--- src/rtl/mesh_output_arbiter_if.sv ---
// Link bundle between the per-input FIFOs, the output arbiter and the downstream router.
// The arbiter uses the master modport; the FIFO/link side uses slave.
interface mesh_output_arbiter_if #(
    parameter int N_IN    = 5,
    parameter int CREDITS = 8,
    parameter int FLIT_W  = 32
);
    localparam int CW = $clog2(CREDITS + 1);
    localparam int GW = (N_IN > 1) ? $clog2(N_IN) : 1;

    typedef logic [FLIT_W-1:0] flit_t;

    flit_t [N_IN-1:0] in_flit;
    logic  [N_IN-1:0] in_empty;
    logic  [N_IN-1:0] in_rd_en;
    flit_t            out_flit;
    logic             out_valid;
    logic             credit_in;
    logic  [CW-1:0]   credit_count;
    logic  [GW-1:0]   grant_idx;
    logic             credit_err;

    modport master (
        input  in_flit, in_empty, credit_in,
        output in_rd_en, out_flit, out_valid, credit_count, grant_idx, credit_err
    );

    modport slave (
        output in_flit, in_empty, credit_in,
        input  in_rd_en, out_flit, out_valid, credit_count, grant_idx, credit_err
    );
endinterface

--- src/rtl/mesh_output_arbiter.sv ---
// Mesh router output port: round-robin pop from the input FIFOs, registered output link,
// and a credit counter that keeps the downstream input FIFO from being overrun.
module mesh_output_arbiter #(
    parameter int N_IN    = 5,
    parameter int CREDITS = 8,
    parameter int FLIT_W  = 32
) (
    input  logic                  clk,
    input  logic                  reset,
    mesh_output_arbiter_if.master link
);
    localparam int CW = $clog2(CREDITS + 1);
    localparam int GW = (N_IN > 1) ? $clog2(N_IN) : 1;

    logic [N_IN-1:0]   req;
    logic              grant;
    logic [GW-1:0]     win;
    logic [GW-1:0]     ptr;
    logic [CW-1:0]     credit_q;
    logic              credit_err_q;
    logic              out_valid_q;
    logic [FLIT_W-1:0] out_flit_q;
    logic [GW-1:0]     grant_idx_q;

    function automatic logic [GW-1:0] wrap_add(input logic [GW-1:0] base, input int k);
        int sum;
        sum = int'(base) + k;
        if (sum >= N_IN) sum = sum - N_IN;
        return GW'(sum);
    endfunction

    assign req = ~link.in_empty;

    // Only the registered credit count gates a grant, so a same-cycle credit_in cannot pop.
    always_comb begin
        // NOTE: every output of a combinational block gets a default first, or a latch is inferred.
        grant = 1'b0;
        win   = '0;
        if (credit_q != '0) begin
            for (int k = 0; k < N_IN; k++) begin
                if (!grant && req[wrap_add(ptr, k)]) begin
                    grant = 1'b1;
                    win   = wrap_add(ptr, k);
                end
            end
        end
    end

    // Pop is masked while reset is held so the FIFO keeps the flit the output stage drops.
    assign link.in_rd_en = (grant && reset) ? (N_IN'(1) << win) : '0;

    always_ff @(posedge clk or negedge reset) begin
        if (!reset) begin
            out_valid_q  <= 1'b0;
            out_flit_q   <= '0;
            grant_idx_q  <= '0;
            ptr          <= '0;
            credit_q     <= CW'(CREDITS);
            credit_err_q <= 1'b0;
        end else begin
            // NOTE: state is updated with non-blocking assignments so every register sees pre-edge values.
            out_valid_q <= grant;
            if (grant) begin
                out_flit_q  <= link.in_flit[win];
                grant_idx_q <= win;
                ptr         <= (win == GW'(N_IN - 1)) ? '0 : win + 1'b1;
            end

            case ({grant, link.credit_in})
                2'b10:   credit_q <= credit_q - 1'b1;
                2'b01: begin
                    if (credit_q == CW'(CREDITS)) credit_err_q <= 1'b1;
                    else                          credit_q     <= credit_q + 1'b1;
                end
                default: ;
            endcase
        end
    end

    assign link.out_valid    = out_valid_q;
    assign link.out_flit     = out_flit_q;
    assign link.grant_idx    = grant_idx_q;
    assign link.credit_count = credit_q;
    assign link.credit_err   = credit_err_q;
endmodule

--- src/flat_wrapper.sv ---
// flat-port wrapper written by rule: the top's interface ports become plain ports
module mesh_output_arbiter_flat 
#(
    parameter int N_IN    = 5,
    parameter int CREDITS = 8,
    parameter int FLIT_W  = 32
)
  (clk, reset, link_in_flit, link_in_empty, link_credit_in, link_in_rd_en, link_out_flit, link_out_valid, link_credit_count, link_grant_idx, link_credit_err);
  mesh_output_arbiter_if #(.N_IN(N_IN), .CREDITS(CREDITS), .FLIT_W(FLIT_W)) link_i ();
  input  logic clk;
  input  logic reset;
  input wire logic [$bits(link_i.in_flit)-1:0] link_in_flit;
  input wire logic [$bits(link_i.in_empty)-1:0] link_in_empty;
  input wire logic [$bits(link_i.credit_in)-1:0] link_credit_in;
  output wire logic [$bits(link_i.in_rd_en)-1:0] link_in_rd_en;
  output wire logic [$bits(link_i.out_flit)-1:0] link_out_flit;
  output wire logic [$bits(link_i.out_valid)-1:0] link_out_valid;
  output wire logic [$bits(link_i.credit_count)-1:0] link_credit_count;
  output wire logic [$bits(link_i.grant_idx)-1:0] link_grant_idx;
  output wire logic [$bits(link_i.credit_err)-1:0] link_credit_err;
  assign link_i.in_flit = link_in_flit;
  assign link_i.in_empty = link_in_empty;
  assign link_i.credit_in = link_credit_in;
  assign link_in_rd_en = link_i.in_rd_en;
  assign link_out_flit = link_i.out_flit;
  assign link_out_valid = link_i.out_valid;
  assign link_credit_count = link_i.credit_count;
  assign link_grant_idx = link_i.grant_idx;
  assign link_credit_err = link_i.credit_err;
  mesh_output_arbiter #(.N_IN(N_IN), .CREDITS(CREDITS), .FLIT_W(FLIT_W)) u_core (.clk(clk), .reset(reset), .link(link_i));
endmodule
--- config.mk ---
export PLATFORM = ihp-sg13g2
export DESIGN_NAME = mesh_output_arbiter_flat
export DESIGN_NICKNAME = d
export VERILOG_FILES = /design/src/rtl/mesh_output_arbiter_if.sv /design/src/rtl/mesh_output_arbiter.sv /design/src/flat_wrapper.sv
export SDC_FILE = /design/constraint.sdc
export NUM_CORES = 1
export LEC_CHECK = 0
export BUFFER_PORTS_ARGS = -buffer_cell sg13g2_buf_2
export CELL_PAD_IN_SITES_DETAIL_PLACEMENT = 2
export CELL_PAD_IN_SITES_GLOBAL_PLACEMENT = 2
export CORE_MARGIN = 20
export CORE_UTILIZATION = 32
export DETAILED_ROUTE_END_ITERATION = 6
export MAX_ROUTING_LAYER = Metal4
export PLACE_DENSITY = 0.95
export SLEW_MARGIN = 20
export SYNTH_ARGS = -nofsm -noshare
export SYNTH_HDL_FRONTEND = slang
export SYNTH_SLANG_ARGS = --single-unit
--- constraint.sdc ---
create_clock -name clk -period 3.7 [get_ports clk]
set_input_delay 0.37 -clock clk [delete_from_list [all_inputs] [get_ports clk]]
set_output_delay 0.37 -clock clk [all_outputs]
set_load 0.02 [all_outputs]
==> results of run 1 <==
routing by layer:
layer	vias up	global-route usage (%)
Metal5	-	-
Metal4	0	0.289
Metal2	1895	24.1
Metal3	87	13.8
Metal1	2001	-
registers in the layout, indices dropped and copies added, names as in the netlist:
name / flops
u_core.link.out_flit: 32
u_core.link.credit_count: 4
u_core.link.grant_idx: 3
u_core.ptr: 3
u_core.link.credit_err: 1
u_core.link.out_valid: 1
cells by family after synthesis:
kind of cell,Yosys count,synth area share [%]
AO/OA/AOI/OAI,47,6.93
multiplexers,41,20.3
flip-flops,44,31.7
buffers and inverters,46,9.60
AND/OR/NAND/NOR,217,30.6
XOR/XNOR,4,0.853
stage by stage:
step	area [um^2]	setup slack, ns
3_3_place_gp	8530	0.844
2_1_floorplan	6800	1.61
3_5_place_dp	8530	0.666
6_report	8760	0.633
4_1_cts	8760	0.635
5_1_grt	8760	0.421
cell usage in the layout, fill, tap and decap left out, types with 2 or more instances in the layout:
cell type	netlist	layout
nor2b_2	2	2
xnor2_1	3	3
and2_1	4	4
nand3_1	6	6
a21oi_1	10	10
nor4_1	2	2
a221oi_1	4	4
buf_8	9	9
o21ai_1	23	23
nor3_1	44	44
buf_2	8	215
and4_1	2	2
nand4_1	9	9
inv_1	6	10
a22oi_1	7	7
nor2b_1	5	5
dfrbpq_1	44	44
buf_1	10	49
nand2b_1	7	7
mux4_1	32	32
nor3_2	27	27
or2_1	2	2
nand2_1	13	13
nor2_2	2	2
and3_1	2	2
nor2_1	81	81
mux2_1	9	9
inv_2	2	2
nand2_2	3	3
a21o_1	3	3
Yosys cell counts:
library cell  count  area (um^2)
nor2_1           81          588
dfrbpq_1         44         2160
nor3_1           44          399
mux4_1           32         1220
nor3_2           27          441
o21ai_1          23          209
nand2_1          13         94.3
a21oi_1          10         90.7
buf_1            10         72.6
buf_8             9          212
mux2_1            9          163
nand4_1           9         98.0
buf_2             8         72.6
a22oi_1           7         75.9
buf_4             7          102
nand2b_1          7         63.5
inv_1             6         32.7
nand3_1           6         54.4
nor2b_1           5         45.4
a221oi_1          4         58.1
and2_1            4         36.3
a21o_1            3         38.1
buf_16            3          136
nand2_2           3         32.7
xnor2_1           3         43.5
and3_1            2         25.4
and4_1            2         29.0
inv_2             2         14.5
nor2_2            2         21.8
nor2b_2           2         25.4
nor4_1            2         21.8
or2_1             2         18.1
and3_2            1         12.7
inv_4             1         10.9
nand2b_2          1         14.5
nand3b_1          1         12.7
nor4_2            1         21.8
or3_1             1         12.7
or4_1             1         14.5
xor2_1            1         14.5
worst reg2reg max path, delay by kind of cell (launching register included):
family | cells | stage delay, ns
AO/OA/AOI/OAI | 3 | 0.81
multiplexers | 1 | 0.31
flip-flops | 1 | 0.21
buffers and inverters | 4 | 1.00
AND/OR/NAND/NOR | 5 | 0.61
cell type report:
class                           count  area (um^2)  area share, %
Multi-Input combinational cell    309         4000           45.6
Timing Repair Buffer              265         2320           26.5
Sequential cell                    44         2160           24.6
Clock buffer                        9          212           2.42
Inverter                            9         58.1          0.663
Clock inverter                      4         21.8          0.248
worst paths after layout:
kind	slack, ns	from	depth (start not counted)	end
worst max-delay path	0.63	u_core.ptr[2]$_DFFE_PN0P_	13	u_core.link.out_flit[16]$_DFFE_PN0P_
worst min-delay path	0.30	u_core.link.credit_err$_DFFE_PN0P_	1	u_core.link.credit_err$_DFFE_PN0P_
worst max register to register	0.63	u_core.ptr[2]$_DFFE_PN0P_	13	u_core.link.out_flit[16]$_DFFE_PN0P_
worst min register to register	0.30	u_core.link.credit_err$_DFFE_PN0P_	1	u_core.link.credit_err$_DFFE_PN0P_
max in group asynchronous	2.22	reset	5	u_core.link.credit_count[3]$_DFFE_PN1P_
min in group asynchronous	0.43	reset	1	u_core.link.out_flit[20]$_DFFE_PN0P_
==> summary.md, run 1 <==
| Metric | Value |
|---|---|
| Worst Skew | `0.00276 ns` |
| Initial core utilization | `33.4%` |
| Fraction of layout cells with a size suffix above 1 | `41.4%` |
| Core area | `20,300 um^2` |
| WP data required | `3.76 ns` |
| Final core utilization | `43.1%` |
| Cell Chain, Critical Path | `buf_1, buf_1, nor2b_2, a22oi_1, nand2_1, a22oi_1, and3_1, a221oi_1, buf_4, buf_1, mux4_1, nor2_1, nor3_2` |
| Rel. slew slack | `74.9%` |
| Tcrit/Tclk final | `82.9%` |
| Hold Path Class | `flip-flop to flip-flop` |
| Wl on Metal2 | `13,300 um` |
| TritonCTS clock tree | `done` |
| IO Pins | `214` |
| Worst-skew pair later-pin latency | `0.18 ns` |
| First-pass GRT wire length | `35,000 um` |
| Hold slack | `0.297 ns` |
| Worst-Margin Slew | `0.629 ns` |
| Die W | `186 um` |
| Fillers | `1,410` |
| Synth Register Bits | `44` |
| H-tree lvl count | `3` |
| DRC | `0` |
| Post-Syn Area | `6800 um^2` |
| Number of global-route vias before repair | `4,396` |
| Post-DRT Antenna Nets | `0` |
| CTS Hold Bufs | `0` |
| Post-synthesis sequential area ratio | `31.7%` |
| DR iter-0 viols | `260` |
| Area grow syn2layout | `28.8%` |
| RSZ-0062 raised after global routing | `false` |
| Std-Cell Rows | `37` |
| Max Used Layer | `Metal4` |
| Via count | `3,983` |
| Largest net degree at the start of global routing | `9` |
| Clk root buf | `buf_8` |
| CP startpoint kind | `flip-flop` |
| Final min period | `3.07 ns` |
| Drt total wl | `24,400 um` |
| Hpwl dp | `21,100 um` |
| Die ar. | `34,500 um^2` |
| Fmax | `0.326 GHz` |
| Number of post-CTS setup repair buffers | `0` |
| Port Buffer Count | `213` |
| Inserted Clock Buffers | `9` |
| RD Place Congestion | `0.815` |
| Unique masters post-synth | `40` |
| Chip height | `186 um` |
| Worst path most repeated cell | `buf_1` |
| Finish-stage setup viols | `0` |
| Worst path buffer plus inverter count | `4` |
| Slowest cell delay on critical path | `0.53 ns` |
| Syn Nets | `567` |
| Critical Path End Type | `flip-flop` |
| Number of max-fanout violations in the final report | `0` |
| CP max-delay cell | `a221oi_1` |
| Final Non-Filler Cells | `640` |
| Crit Path Max Fanout | `8` |
| Tap cells | `0` |
| Placed Instances | `627` |
| Max-cap violation count | `0` |
| CP Class | `flip-flop to flip-flop` |
| Total congestion overflow | `0` |
| WL Metal4 | `813 um` |
| Slew Limit Fails | `0` |
| Max Root-Sink Buffers | `2` |
| Yosys Warn Count | `1` |
| # clock sinks | `44` |
| Antenna cells | `0` |
| Gate count of the mapped netlist | `399` |
| DR vias/cell | `6.22` |
| Clk slew on worst S/H paths | `0.03 ns` |
| Avg Cell Area, Syn | `17.1 um^2` |
| Worst Path Arrival | `3.12 ns` |
| Status | `finished, final reports clean` |
| Post-cts sizing count | `0` |
| Total track usage | `12.8%` |
| Initial DRT Pass Iterations | `4` |
| Sum Neg Setup Slack | `0 ns` |
| Hold Vio Cnt, Final | `0` |
| Metal3 Wirelength | `10,300 um` |
| Initial antenna violation count | `0` |
| Post-DR wirelength/cell | `38.1 um` |
| Final net count | `806` |
| CP top delay family | `buffers and inverters` |
Power of run 1 is left out: the tool's default activity adds up to more than one toggle a clock period on the data nets, which glitch-free logic cannot reach.
==> run 2: changes to the inputs <==
ABC_AREA = 1   (was default)
CORE_UTILIZATION = 26   (was 32)
PLACE_DENSITY = 0.9   (was 0.95)
clock period = 2.5 ns   (was 3.7 ns; I/O delays follow)
==> run 2 against run 1 <==
  * First-iteration DRC count is 6.5% lower
  * Non-clock buffer count up 48
  * Count of clock-buffer cells in the layout is the same
  * Cell count rose by 65%
  * Die area increased by 45%
  * Highest routed layer unchanged
  * Core utilization shrank 8.9 points
  * Cell area grew 28%
  * Largest cell class unchanged
==> summary.md, run 2 <==
| Metric | Value |
|---|---|
| Status | `finished, final reports clean` |
| Total track usage | `11.5%` |
| Post-DRT Antenna Nets | `0` |
| H-tree lvl count | `3` |
| Synth Register Bits | `44` |
| Unique masters post-synth | `27` |
| Hold Vio Cnt, Final | `0` |
| Initial antenna violation count | `0` |
| Port Buffer Count | `213` |
| Post-synth top area cell | `dfrbpq_1` |
| CTS Hold Bufs | `0` |
| Max Root-Sink Buffers | `2` |
| Commonest non-fill, non-tap cell in the layout | `buf_2` |
| Via count | `5,613` |
| Slew Limit Fails | `0` |
| Placed Instances | `1,029` |
| Max-cap violation count | `0` |
| Tap cells | `0` |
| Max FFs per register | `32` |
| Slowest cell delay on critical path | `0.22 ns` |
| Cell Chain, Critical Path | `inv_2, nand2_2, nand2_2, nand2b_1, nand2_1, nand3_1, a21oi_2, nand3_1, nor2_1, nand2_1, nor2b_1, nand2_2, nand2_2, nand2_2, buf_2, buf_4, buf_2, nor2_2, nor2_2, nand2_2, nand2_2, nand2_2` |
| Gate count of the mapped netlist | `782` |
| Antenna cells | `0` |
| Finish-stage setup viols | `0` |
| Top FF cell, synth | `dfrbpq_1` |
| Post-Syn Area | `8810 um^2` |
| Rel. slew slack | `88.5%` |
| Largest net degree at the start of global routing | `9` |
| Fraction of layout cells with a size suffix above 1 | `42.6%` |
| IO Pins | `214` |
| Hpwl dp | `27,200 um` |
| Clk root buf | `buf_8` |
| Worst path most repeated cell | `nand2_2` |
| Fmax | `0.423 GHz` |
| Post-DR wirelength/cell | `30.1 um` |
| CP top delay family | `simple AND/OR/NAND/NOR gates` |
| List of most frequent post-synthesis cells | `148 x inv_1, 99 x nand2_2, 84 x nand2_1` |
| Die ar. | `50,200 um^2` |
| Inserted Clock Buffers | `9` |
| Area contributors post-synth | `dfrbpq_1 24%, nand2_2 12%, inv_1 9.1%, nor3_1 8.4%, a21oi_1 7.7%` |
| Initial DRT Pass Iterations | `4` |
| Number of global-route vias before repair | `6,191` |
| Final min period | `2.36 ns` |
| Critical Path End Type | `flip-flop` |
| Hold Path Class | `flip-flop to flip-flop` |
| Initial core utilization | `27.0%` |
| Final Non-Filler Cells | `1,059` |
| Most frequent cells in the layout | `230 x buf_2, 150 x inv_1, 103 x nand2_2` |
| Drt total wl | `31,900 um` |
| DR iter-0 viols | `243` |
| WP data required | `2.57 ns` |
| Clk slew on worst S/H paths | `0.04 ns` |
| Worst Skew | `0.00658 ns` |
| Tcrit/Tclk final | `94.6%` |
| CP Class | `flip-flop to flip-flop` |
| Area share of the leading cell type in the synthesized netlist | `24.5%` |
| Core area | `32,700 um^2` |
| Number of max-fanout violations in the final report | `0` |
| Count leader, synth | `inv_1` |
| Post-synthesis sequential area ratio | `24.5%` |
| Worst-Margin Slew | `0.290 ns` |
| CP startpoint kind | `flip-flop` |
| Worst path buffer plus inverter count | `4` |
| DR vias/cell | `5.30` |
| Yosys Warn Count | `1` |
| RD Place Congestion | `0.741` |
| CP max-delay cell | `dfrbpq_2` |
| TritonCTS clock tree | `done` |
| Crit Path Max Fanout | `8` |
| Std-Cell Rows | `47` |
| Fillers | `2,486` |
| # clock sinks | `44` |
| Worst Path Arrival | `2.43 ns` |
| Hold slack | `0.285 ns` |
| Worst-skew pair later-pin latency | `0.19 ns` |
| Avg Cell Area, Syn | `11.3 um^2` |
| Syn Nets | `950` |
| Final net count | `1,225` |
| Total congestion overflow | `0` |
| Chip height | `224 um` |
| DRC | `0` |
| Area grow syn2layout | `26.9%` |
| First-pass GRT wire length | `46,900 um` |
| Die W | `224 um` |
==> run 2: per-layer routing <==
metal,wire (um),vias up,share of wire [%],global-route usage [%]
Metal1,-,2975,-,-
Metal3,13400,88,42,12.6
Metal5,0,-,0,-
Metal4,815,0,2.6,0.330
Metal2,17800,2550,56,21.3
==> run 2: cell type report <==
| class | instances | area (um^2) | share of cell area (%) |
|---|---|---|---|
| sequential | 44 | 2160 | 19.3 |
| timing repair buffer | 313 | 2790 | 25.0 |
| inverter | 154 | 864 | 7.73 |
| clock inverter | 4 | 21.8 | 0.195 |
| multi-input combinational | 535 | 5130 | 45.9 |
| clock buffer | 9 | 212 | 1.90 |
==> run 2: final timing paths <==
path | slack, ns | endpoint | depth (start not counted) | startpoint
max reg2reg | 0.14 | u_core.link.out_flit[30]$_DFFE_PN0P_ | 22 | u_core.ptr[0]$_DFFE_PN0P_
max | 0.14 | u_core.link.out_flit[30]$_DFFE_PN0P_ | 22 | u_core.ptr[0]$_DFFE_PN0P_
min reg2reg | 0.28 | u_core.link.credit_err$_DFFE_PN0P_ | 1 | u_core.link.credit_err$_DFFE_PN0P_
max in group asynchronous | 1.54 | u_core.ptr[0]$_DFFE_PN0P_ | 3 | reset
min in group asynchronous | 0.35 | u_core.link.credit_count[1]$_DFFE_PN0P_ | 1 | reset
min | 0.28 | u_core.link.credit_err$_DFFE_PN0P_ | 1 | u_core.link.credit_err$_DFFE_PN0P_
==> run 2: repair_timing <==
action	4_1_cts	5_1_grt
resized for setup	5	15
pin swaps	1	5
endpoints found under the setup margin	9	37
setup buffers	2	15
==> run 2: kinds of logic (layout without fill, tap and decap cells) <==
kind of cell	Yosys count	count (layout)	share of synthesized area, %
buf+inv	203	480	17.8
compound gates	91	91	9.45
xor+xnor	5	5	0.824
flops	44	44	24.5
simple gates	439	439	47.5
==> run 2: worst register-to-register path: stages (launching register included) <==
cell and delay [ns]:
dfrbpq_2 0.22, inv_2 0.07, nand2_2 0.08, nand2_2 0.10, nand2b_1 0.12, nand2_1 0.06, nand3_1 0.10, a21oi_2 0.11
nand3_1 0.19, nor2_1 0.12, nand2_1 0.07, nor2b_1 0.10, nand2_2 0.08, nand2_2 0.12, nand2_2 0.09, buf_2 0.13
buf_4 0.15, buf_2 0.12, nor2_2 0.05, nor2_2 0.06, nand2_2 0.05, nand2_2 0.03, nand2_2 0.04
==> run 2: per-stage QoR <==
stage          cell area (um^2)  setup TNS, ns  utilization, %  setup WS [ns]
6_report                  11200              0            34.2          0.135
2_1_floorplan              8810              0               -          0.500
4_1_cts                   11000              0            33.7         0.0148
3_3_place_gp              10800              0            32.9          0.143
5_1_grt                   11200         -0.259            34.2        -0.0410
3_5_place_dp              10800        -0.0557            32.9        -0.0157
Power of run 2 is left out for the same reason.
==> run 3: changes to the inputs <==
BUFFER_PORTS_ARGS = -buffer_cell sg13g2_buf_4   (was -buffer_cell sg13g2_buf_2)
RECOVER_POWER = 25   (was default)
clock period = 2.1 ns   (was 2.5 ns; I/O delays follow)
==> run 3 against run 2 <==
  * The flow now finishes with violations (negative setup slack)
  * Worst hold slack got worse by 0.025 ns
  * Via count rose by 3.4%
  * Cell area grew 19%
  * Sequential cell count is the same
  * Sequential share of layout area decreased by 3.0 points
  * Setup slack got worse by 0.23 ns
  * Largest cell class unchanged
  * Highest routed layer unchanged
==> summary.md, run 3 (synthesized netlist as in run 2, its figures left out) <==
| Metric | Value |
|---|---|
| Number of max-fanout violations in the final report | `0` |
| Post-DR wirelength/cell | `30.2 um` |
| Die ar. | `50,200 um^2` |
| Reg2Reg Depth | `23` |
| Post-DRT Antenna Nets | `0` |
| Number of global-route vias before repair | `6,585` |
| R2R Path Start | `u_core.ptr[2]$_DFFE_PN0P_` |
| Via count | `5,805` |
| Inserted Clock Buffers | `9` |
| H-tree lvl count | `3` |
| DR vias/cell | `5.23` |
| Total track usage | `12.1%` |
| Most frequent cells in the layout | `222 x buf_4, 149 x inv_1, 111 x nand2_2` |
| DRC | `0` |
| Initial DRT Pass Iterations | `4` |
| CP Class | `flip-flop to flip-flop` |
| Final worst slack | `-0.0946 ns` |
| Hold Path Class | `primary input to asynchronous set/reset pin` |
| RSZ-0062 raised after global routing | `true` |
| Worst-skew pair later-pin latency | `0.19 ns` |
| # clock sinks | `44` |
| Total congestion overflow | `0` |
| Status | `complete, but fails checks` |
| Clk root buf | `buf_8` |
| Die W | `224 um` |
| Clk slew on worst S/H paths | `0.03 ns` |
| DR iter-0 viols | `210` |
| Failing checks | `negative setup slack` |
| First-pass GRT wire length | `49,500 um` |
| Initial antenna violation count | `0` |
| Tap cells | `0` |
| Initial core utilization | `27.0%` |
| Crit Path Max Fanout | `8` |
| Rel. slew slack | `89.6%` |
| Max FFs per register | `32` |
| Worst Skew | `0.00750 ns` |
| RD Place Congestion | `0.732` |
| Fillers | `2,361` |
| Final min period | `2.19 ns` |
| Worst Path Arrival | `2.26 ns` |
| Area grow syn2layout | `50.4%` |
| Fraction of layout cells with a size suffix above 1 | `47.1%` |
| Hpwl dp | `28,000 um` |
| Max-cap violation count | `0` |
| Pre-CTS setup slack | `-0.356 ns` |
| Core area | `32,700 um^2` |
| Critical Path End Type | `flip-flop` |
| Hold Vio Cnt, Final | `0` |
| CP startpoint kind | `flip-flop` |
| Final net count | `1,276` |
| Worst-Margin Slew | `0.260 ns` |
| WP data required | `2.17 ns` |
| Tcrit/Tclk final | `105%` |
| Port Buffer Count | `213` |
| Std-Cell Rows | `47` |
| R2R Path End | `u_core.link.out_flit[30]$_DFFE_PN0P_` |
| TritonCTS clock tree | `done` |
| Largest net degree at the start of global routing | `9` |
| Drt total wl | `33,600 um` |
| Chip height | `224 um` |
| Hold slack | `0.260 ns` |
| Internal reg-to-reg setup slack | `-0.09 ns` |
| Finish-stage setup viols | `34` |
| IO Pins | `214` |
| Antenna cells | `0` |
| Commonest non-fill, non-tap cell in the layout | `buf_4` |
| Max Root-Sink Buffers | `2` |
| Slew Limit Fails | `0` |
| Fmax | `0.456 GHz` |
-- run 3: how the worst max path moves through the flow --
| stage | slack (ns) | to | start | cells after the start |
|---|---|---|---|---|
| 2_1_floorplan | 0.14 | link_in_rd_en[0] | u_core.ptr[0]$_DFFE_PN0P_ | 21 |
| 5_1_grt | -0.33 | u_core.link.out_flit[30]$_DFFE_PN0P_ | u_core.ptr[0]$_DFFE_PN0P_ | 21 |
| 4_1_cts | -0.07 | link_in_rd_en[3] | u_core.ptr[2]$_DFFE_PN0P_ | 21 |
| 3_3_place_gp | -0.03 | u_core.link.out_flit[29]$_DFFE_PN0P_ | u_core.ptr[2]$_DFFE_PN0P_ | 18 |
| 3_5_place_dp | -0.36 | u_core.link.out_flit[13]$_DFFE_PN0P_ | u_core.ptr[0]$_DFFE_PN0P_ | 23 |
| 6_report | -0.09 | u_core.link.out_flit[30]$_DFFE_PN0P_ | u_core.ptr[2]$_DFFE_PN0P_ | 23 |
-- run 3: routing by layer --
layer | track usage (%) | wire, um | vias to the layer above
Metal2 | 23.1 | 19400 | 2685
Metal4 | 0 | 417 | 0
Metal5 | - | 0 | -
Metal1 | - | - | 3072
Metal3 | 13.0 | 13800 | 48
-- run 3: layout make-up --
cell class	instances	area (um^2)	area share [%]
Multi-Input combinational cell	535	5400	40.7
Inverter	154	869	6.56
Timing Repair Buffer	364	4590	34.6
Clock inverter	4	21.8	0.164
Clock buffer	9	212	1.60
Sequential cell	44	2160	16.3
-- run 3: critical path: stages, from the launching register on --
cell	delay [ns]
dfrbpq_2	0.24
inv_8	0.04
nand2_2	0.05
nand2_2	0.12
nand2_2	0.08
nand2_2	0.06
nand3_1	0.05
nand3_1	0.10
nand2_2	0.07
nand3_1	0.13
buf_1	0.11
nor2b_2	0.06
nand2_2	0.06
buf_1	0.08
nor2b_2	0.04
nand2b_2	0.12
nand2_2	0.09
buf_4	0.11
buf_2	0.14
nor3_1	0.14
nor2_1	0.09
nand2_2	0.05
nand2_2	0.05
nand2_2	0.03
-- run 3: what timing repair did --
| item | CTS | global route |
|---|---|---|
| setup buffers | 38 | 6 |
| setup endpoints to repair | 41 | 43 |
| pin swaps | 22 | 13 |
| hold buffers | 0 | 0 |
| resized for setup | 65 | 42 |
-- run 3: metrics by stage --
step | utilization (%) | instances | setup TNS [ns] | cell area (um^2)
after floorplan | - | 782 | 0 | 8810
after global placement | 37.3 | 1052 | -0.0696 | 12200
after detailed placement | 37.3 | 1053 | -7.51 | 12200
after CTS | 39.8 | 1104 | -0.333 | 13000
after global routing | 40.6 | 1110 | -9.45 | 13300
final | 40.6 | 1110 | -1.44 | 13300
Power of run 3 is left out for the same reason.
